`src/rtl/wxyz_code_sequencer_if.sv`:
```
// Code bus from the sequencer to the W/X/Y/Z detect stage: 4 code bits, index and valid/ready handshake.
interface wxyz_code_sequencer_if;
  logic       W;
  logic       X;
  logic       Y;
  logic       Z;
  logic       out_valid;
  logic       out_ready;
  logic [4:0] code_index;

  modport master (
    output W, X, Y, Z, out_valid, code_index,
    input  out_ready
  );

  modport slave (
    input  W, X, Y, Z, out_valid, code_index,
    output out_ready
  );
endinterface

```
`src/rtl/wxyz_code_sequencer.sv`:
```
// Steps 4-bit codes (binary/BCD/Gray) onto W,X,Y,Z: first code one cycle after start, then every HOLD_CYCLES+1 cycles.
// Code is offered with out_valid until out_ready; `SEQ_PAUSE_EN adds a pause input that freezes the HOLD count.
module wxyz_code_sequencer #(
  parameter logic [3:0] START_CODE  = 4'b1000,
  parameter int         NUM_CODES   = 16,
  parameter int         HOLD_CYCLES = 10
) (
  input  logic       clk,
  input  logic       rst,
`ifdef SEQ_PAUSE_EN
  input  logic       pause,
`endif
  input  logic       start,
  input  logic [1:0] mode,
  output logic       busy,
  output logic       done,
  wxyz_code_sequencer_if.master bus
);
  localparam int            HW        = (HOLD_CYCLES > 1) ? $clog2(HOLD_CYCLES) : 1;
  localparam logic [HW-1:0] HOLD_LAST = HW'(HOLD_CYCLES - 1);
  localparam logic [4:0]    IDX_LAST  = 5'(NUM_CODES - 1);
  localparam logic [1:0]    MODE_BCD  = 2'b01;
  localparam logic [1:0]    MODE_GRAY = 2'b10;

  typedef enum logic [1:0] {S_IDLE, S_PRESENT, S_HOLD, S_DONE} state_t;

  state_t        state_q, state_d;
  logic [3:0]    seq_q, seq_d;
  logic [4:0]    idx_q, idx_d;
  logic [HW-1:0] hold_q, hold_d;
  logic [1:0]    mode_q, mode_d;
  logic [3:0]    wxyz_q, wxyz_d;
  logic [3:0]    seq_init, seq_adv;
  logic          hold_run;

  // BCD cannot represent a start code above 9, so such a run begins at 0.
  function automatic logic [3:0] first_seq(input logic [1:0] m);
    return (m == MODE_BCD && START_CODE > 4'd9) ? 4'd0 : START_CODE;
  endfunction

  function automatic logic [3:0] next_seq(input logic [3:0] s, input logic [1:0] m);
    if (m == MODE_BCD) return (s >= 4'd9) ? 4'd0 : s + 4'd1;
    return s + 4'd1;
  endfunction

  function automatic logic [3:0] encode(input logic [3:0] s, input logic [1:0] m);
    return (m == MODE_GRAY) ? (s ^ (s >> 1)) : s;
  endfunction

`ifdef SEQ_PAUSE_EN
  assign hold_run = ~pause;
`else
  assign hold_run = 1'b1;
`endif

  assign seq_init = first_seq(mode);
  assign seq_adv  = next_seq(seq_q, mode_q);

  always_ff @(posedge clk) begin
    if (rst) begin
      state_q <= S_IDLE;
      seq_q   <= '0;
      idx_q   <= '0;
      hold_q  <= '0;
      mode_q  <= '0;
      wxyz_q  <= '0;
    end else begin
      state_q <= state_d;
      seq_q   <= seq_d;
      idx_q   <= idx_d;
      hold_q  <= hold_d;
      mode_q  <= mode_d;
      wxyz_q  <= wxyz_d;
    end
  end

  // wxyz only updates on the edge entering PRESENT, so it is stable whenever out_valid is high.
  always_comb begin
    state_d = state_q;
    seq_d   = seq_q;
    idx_d   = idx_q;
    hold_d  = hold_q;
    mode_d  = mode_q;
    wxyz_d  = wxyz_q;
    case (state_q)
      S_IDLE: begin
        if (start) begin
          seq_d   = seq_init;
          idx_d   = '0;
          mode_d  = mode;
          wxyz_d  = encode(seq_init, mode);
          state_d = S_PRESENT;
        end
      end
      S_PRESENT: begin
        if (bus.out_ready) begin
          hold_d  = '0;
          state_d = S_HOLD;
        end
      end
      S_HOLD: begin
        if (hold_run) begin
          if (hold_q == HOLD_LAST) begin
            if (idx_q == IDX_LAST) begin
              state_d = S_DONE;
            end else begin
              seq_d   = seq_adv;
              idx_d   = idx_q + 5'd1;
              wxyz_d  = encode(seq_adv, mode_q);
              state_d = S_PRESENT;
            end
          end else begin
            hold_d = hold_q + HW'(1);
          end
        end
      end
      S_DONE: state_d = S_IDLE;
      default: state_d = S_IDLE;
    endcase
  end

  assign bus.W          = wxyz_q[3];
  assign bus.X          = wxyz_q[2];
  assign bus.Y          = wxyz_q[1];
  assign bus.Z          = wxyz_q[0];
  assign bus.out_valid  = (state_q == S_PRESENT);
  assign bus.code_index = idx_q;
  assign busy           = (state_q != S_IDLE);
  assign done           = (state_q == S_DONE);
endmodule

```
`src/flat_wrapper.sv`:
```
// flat-port wrapper written by rule: the top's interface ports become plain ports
module wxyz_code_sequencer_flat 
#(
  parameter logic [3:0] START_CODE  = 4'b1000,
  parameter int         NUM_CODES   = 16,
  parameter int         HOLD_CYCLES = 10
)
  (clk, rst, start, mode, busy, done, bus_W, bus_X, bus_Y, bus_Z, bus_out_valid, bus_code_index, bus_out_ready);
  wxyz_code_sequencer_if bus_i ();
  input  logic clk;
  input  logic rst;
  input  logic start;
  input  logic [1:0] mode;
  output logic busy;
  output logic done;
  output wire logic [$bits(bus_i.W)-1:0] bus_W;
  output wire logic [$bits(bus_i.X)-1:0] bus_X;
  output wire logic [$bits(bus_i.Y)-1:0] bus_Y;
  output wire logic [$bits(bus_i.Z)-1:0] bus_Z;
  output wire logic [$bits(bus_i.out_valid)-1:0] bus_out_valid;
  output wire logic [$bits(bus_i.code_index)-1:0] bus_code_index;
  input wire logic [$bits(bus_i.out_ready)-1:0] bus_out_ready;
  assign bus_W = bus_i.W;
  assign bus_X = bus_i.X;
  assign bus_Y = bus_i.Y;
  assign bus_Z = bus_i.Z;
  assign bus_out_valid = bus_i.out_valid;
  assign bus_code_index = bus_i.code_index;
  assign bus_i.out_ready = bus_out_ready;
  wxyz_code_sequencer #(.START_CODE(START_CODE), .NUM_CODES(NUM_CODES), .HOLD_CYCLES(HOLD_CYCLES)) u_core (.clk(clk), .rst(rst), .start(start), .mode(mode), .busy(busy), .done(done), .bus(bus_i));
endmodule
```
`config.mk`:
```
export PLATFORM = ihp-sg13g2
export DESIGN_NAME = wxyz_code_sequencer_flat
export DESIGN_NICKNAME = d
export VERILOG_FILES = /design/src/rtl/wxyz_code_sequencer_if.sv /design/src/rtl/wxyz_code_sequencer.sv /design/src/flat_wrapper.sv
export SDC_FILE = /design/constraint.sdc
export NUM_CORES = 1
export LEC_CHECK = 0
export ABC_AREA = 1
export ABC_CLOCK_PERIOD_IN_PS = 1160
export BUFFER_PORTS_ARGS = -buffer_cell sg13g2_buf_2
export CORE_AREA = 22 22 85 88
export CTS_CLUSTER_DIAMETER = 50
export CTS_CLUSTER_SIZE = 4
export DETAILED_ROUTE_END_ITERATION = 8
export DIE_AREA = 0 0 107 110
export HOLD_SLACK_MARGIN = 0.1
export PLACE_DENSITY = 0.8
export SLEW_MARGIN = 25
export SYNTH_ARGS = -nofsm -noshare
export SYNTH_HDL_FRONTEND = slang
export SYNTH_SLANG_ARGS = --single-unit
```
`constraint.sdc`:
```
create_clock -name clk -period 1.16 [get_ports clk]
set_input_delay 0.116 -clock clk [delete_from_list [all_inputs] [get_ports clk]]
set_output_delay 0.116 -clock clk [all_outputs]
set_load 0.005 [all_outputs]
```
==> impl_metrics.py <==
metrics = {
    "clock_tree": {
        "cts_buffer_depth": 2,
        "cts_tree": "built",
        "cts_root_buf": "buf_2",
        "clock_sinks": 20,
        "h-tree-depth": 2,
        "clkLatencyLatePin_ps": 190,
        "cts_made_buffers": 5,
        "path_clk_slew_ps": 60,
    },
    "drt": {
        "drtIter0Drc": 113,
        "drcViolationCount": 0,
        "wire_per_inst_um": 20.11,
        "via_per_inst": 5.390,
        "antenna_left": 0,
        "totalWireLength_mm": 4.022,
        "vias": 1078,
        "dr.pass1.iters": 4,
    },
    "setup_path": {
        "path_buf_inv": 0,
        "cp.arrival_ps": 1180,
        "reg2reg_slack_ps": 40,
        "critPathCaptureType": "flop",
        "crit_chain": "nand3_1, nand2_2, nand2_2, nor2b_2, nand2_1, or2_1, a21oi_2",
        "start_kind": "flop",
        "cpPeakStageDelay_ps": 250,
        "critPathMostFrequentCell": "nand2_2",
        "worstSetupPathType": "reg2reg",
        "worstReg2RegEnd": "u_core.seq_q[1]$_SDFFE_PP0P_",
        "worstRegToRegCells": 7,
        "cp.required_ps": 1220,
        "cp_top_family": "simple AND/OR/NAND/NOR gates",
        "slowest_stage": "dfrbpq_1",
        "worstPathMaxFanout": 6,
        "r2r_start": "u_core.hold_q[0]$_SDFFE_PP0P_",
    },
    "sta": {
        "relSlewSlack": 0.9257,
        "hold_viol": 0,
        "worst_clock_skew_ps": 7.021,
        "drv_fanout": 0,
        "fin_tns_setup_ps": 0,
        "setup_ws_ps": 37.24,
        "worstMarginPinSlew_ps": 186.3,
        "fmax_ghz": 0.8907,
        "slew_violations": 0,
        "finalCritPeriodShare": 0.9679,
        "setup_viol": 0,
        "min_period_ps": 1123,
    },
    "layout": {
        "drive_above_1_share": 0.2350,
        "final_area_mm2": 0.002533,
        "final_common_cell": "buf_2",
        "finalNetCount": 208,
        "post-route-util": 0.6269,
        "area_growth_pct": 23.76,
        "mostFrequentLayoutCells": "buf_2 (23), a21oi_1 (21), tiehi (20)",
        "n_antenna_cell": 0,
    },
    "floorplan": {
        "coreArea_mm2": 0.004041,
        "num_tap_cells": 0,
        "top_level_ports": 18,
        "row_count": 17,
        "die_area_mm2": 0.01177,
        "die_w_um": 107,
        "die_h_um": 110,
        "initial_core_util": 0.5065,
    },
    "synthesis": {
        "yosys.area.top_type": "dfrbpq_1",
        "syn_inst": 145,
        "ys_top_cells_by_area": "dfrbpq_1 (48%), a21oi_1 (10%), nand2_1 (7.4%)",
        "synth_area_mm2": 0.002047,
        "ys_seq_area_frac": 0.4787,
        "ys_ff_latch": 20,
        "synth.top_cell.area_share": 0.4787,
        "ys_warn_count": 1,
        "syn_avg_cell_area_um2": 14.11,
        "ys_types": 24,
    },
    "job": {
        "cap_violations": 0,
    },
    "min_path": {
        "hp-start": "mode[0]",
        "min_path_type": "in2reg",
        "hold_depth": 3,
        "hold_end": "u_core.mode_q[0]$_SDFFE_PP0P_",
    },
    "grt": {
        "grt_overflow": 0,
        "grt_pass1_wl_mm": 6.148,
        "grt_pass1_vias": 1040,
        "grt_max_degree": 9,
        "antenna_found_initial": 0,
        "grt_util_all_layers": 0.04879,
    },
    "place": {
        "io_buffers": 17,
        "gp_congestion": 0.4635,
        "place_hpwl_mm": 3.081,
        "place_area_mm2": 0.002361,
        "dp_slack_ps": 19.68,
    },
    "power": {
        "ir_worst_vdd_v": 0.003266,
        "power_mw": 1.628,
        "power.density_mw_per_mm2": 642.8,
        "p_leak_nw": 101.9,
    },
    "outcome": {
        "status": "finished, final reports clean",
    },
}
==> timing repair <==
item | 4_1_cts | 5_1_grt
setup endpoints to repair | 1 | 8
hold buffers | 1 | 0
setup buffers | 0 | 10
endpoints found under the hold margin | 1 | 0
pin swaps | 0 | 4
gates resized for setup | 2 | 9
==> area by class of cell <==
| cell class | instances | area (um^2) |
|---|---|---|
| clock buffers | 5 | 45.36 |
| tie cells | 20 | 145.2 |
| fillers | 227 | 1508 |
| repair buffers | 32 | 274.0 |
| multi-input cells | 101 | 945.3 |
| inverters | 22 | 136.1 |
| flip-flops and latches | 20 | 987.0 |
==> through the flow <==
step,hold WS (ps),instances
after floorplan,256.9,164
after global placement,282.4,184
after detailed placement,284.2,184
after CTS,118.0,190
after global routing,115.5,200
final,131.2,200
==> synthesized netlist by cell type <==
cell      number
nor2b_1        4
and3_1         1
tiehi          1
inv_1         19
buf_1          1
nand3b_1       1
inv_4          3
nand2_1       21
nor3_1         7
nor2_2         1
nand2_2        6
nor3_2         2
xor2_1         1
nand4_1        1
or2_1          1
nor2_1        10
nand2b_2       1
o21ai_1        9
nand2b_1       2
xnor2_1        1
dfrbpq_1      20
nand3_1        8
a21oi_1       23
nor2b_2        1
==> routing by layer <==
| layer | GRT usage | wire length (um) |
|---|---|---|
| Metal2 | 0.1364 | 2436 |
| Metal5 | 0 | 15 |
| Metal4 | 0.002451 | 227 |
| Metal3 | 0.06465 | 1342 |
==> tightest hold or removal path: stages <==
cell,delay (ps)
buf_2,60
o21ai_1,80
a21oi_1,30
==> cell families after synthesis <==
group | count (synthesis) | share of synthesized area
AOI/OAI and AO/OA | 32 | 0.1418
xor gates and xnor gates | 2 | 0.01418
buffers and inverters | 23 | 0.07004
DFF | 20 | 0.4787
other | 1 | 0.003546
and+or+nand+nor | 67 | 0.2917
==> worst max path at each step <==
stage | startpoint | cells past startpoint | end
after global placement | u_core.state_q[0]$_SDFFE_PP0P_ | 10 | u_core.wxyz_q[0]$_SDFFE_PP0P_
after global routing | u_core.state_q[0]$_SDFFE_PP0P_ | 10 | u_core.bus.code_index[0]$_SDFFE_PP0P_
after CTS | u_core.bus.code_index[0]$_SDFFE_PP0P_ | 8 | u_core.seq_q[1]$_SDFFE_PP0P_
final | u_core.hold_q[0]$_SDFFE_PP0P_ | 7 | u_core.seq_q[1]$_SDFFE_PP0P_
after detailed placement | u_core.state_q[0]$_SDFFE_PP0P_ | 10 | u_core.seq_q[1]$_SDFFE_PP0P_
after floorplan | u_core.state_q[0]$_SDFFE_PP0P_ | 10 | u_core.wxyz_q[1]$_SDFFE_PP0P_
==> flip-flops by register name, summed over array words and instances (netlist names) <==
signal / flops
u_core.bus.code_index: 5
u_core.hold_q: 4
u_core.seq_q: 4
u_core.wxyz_q: 3
u_core.mode_q: 2
u_core.state_q: 2
==> power by group <==
part | total, mW | internal, mW | switching [mW]
Clock | 0.226 | 0.0858 | 0.140
Sequential | 1.05 | 1.02 | 0.0370
Combinational | 0.350 | 0.136 | 0.214
Total | 1.63 | 1.24 | 0.390
Note: power is estimated with default switching activity, not from simulation.
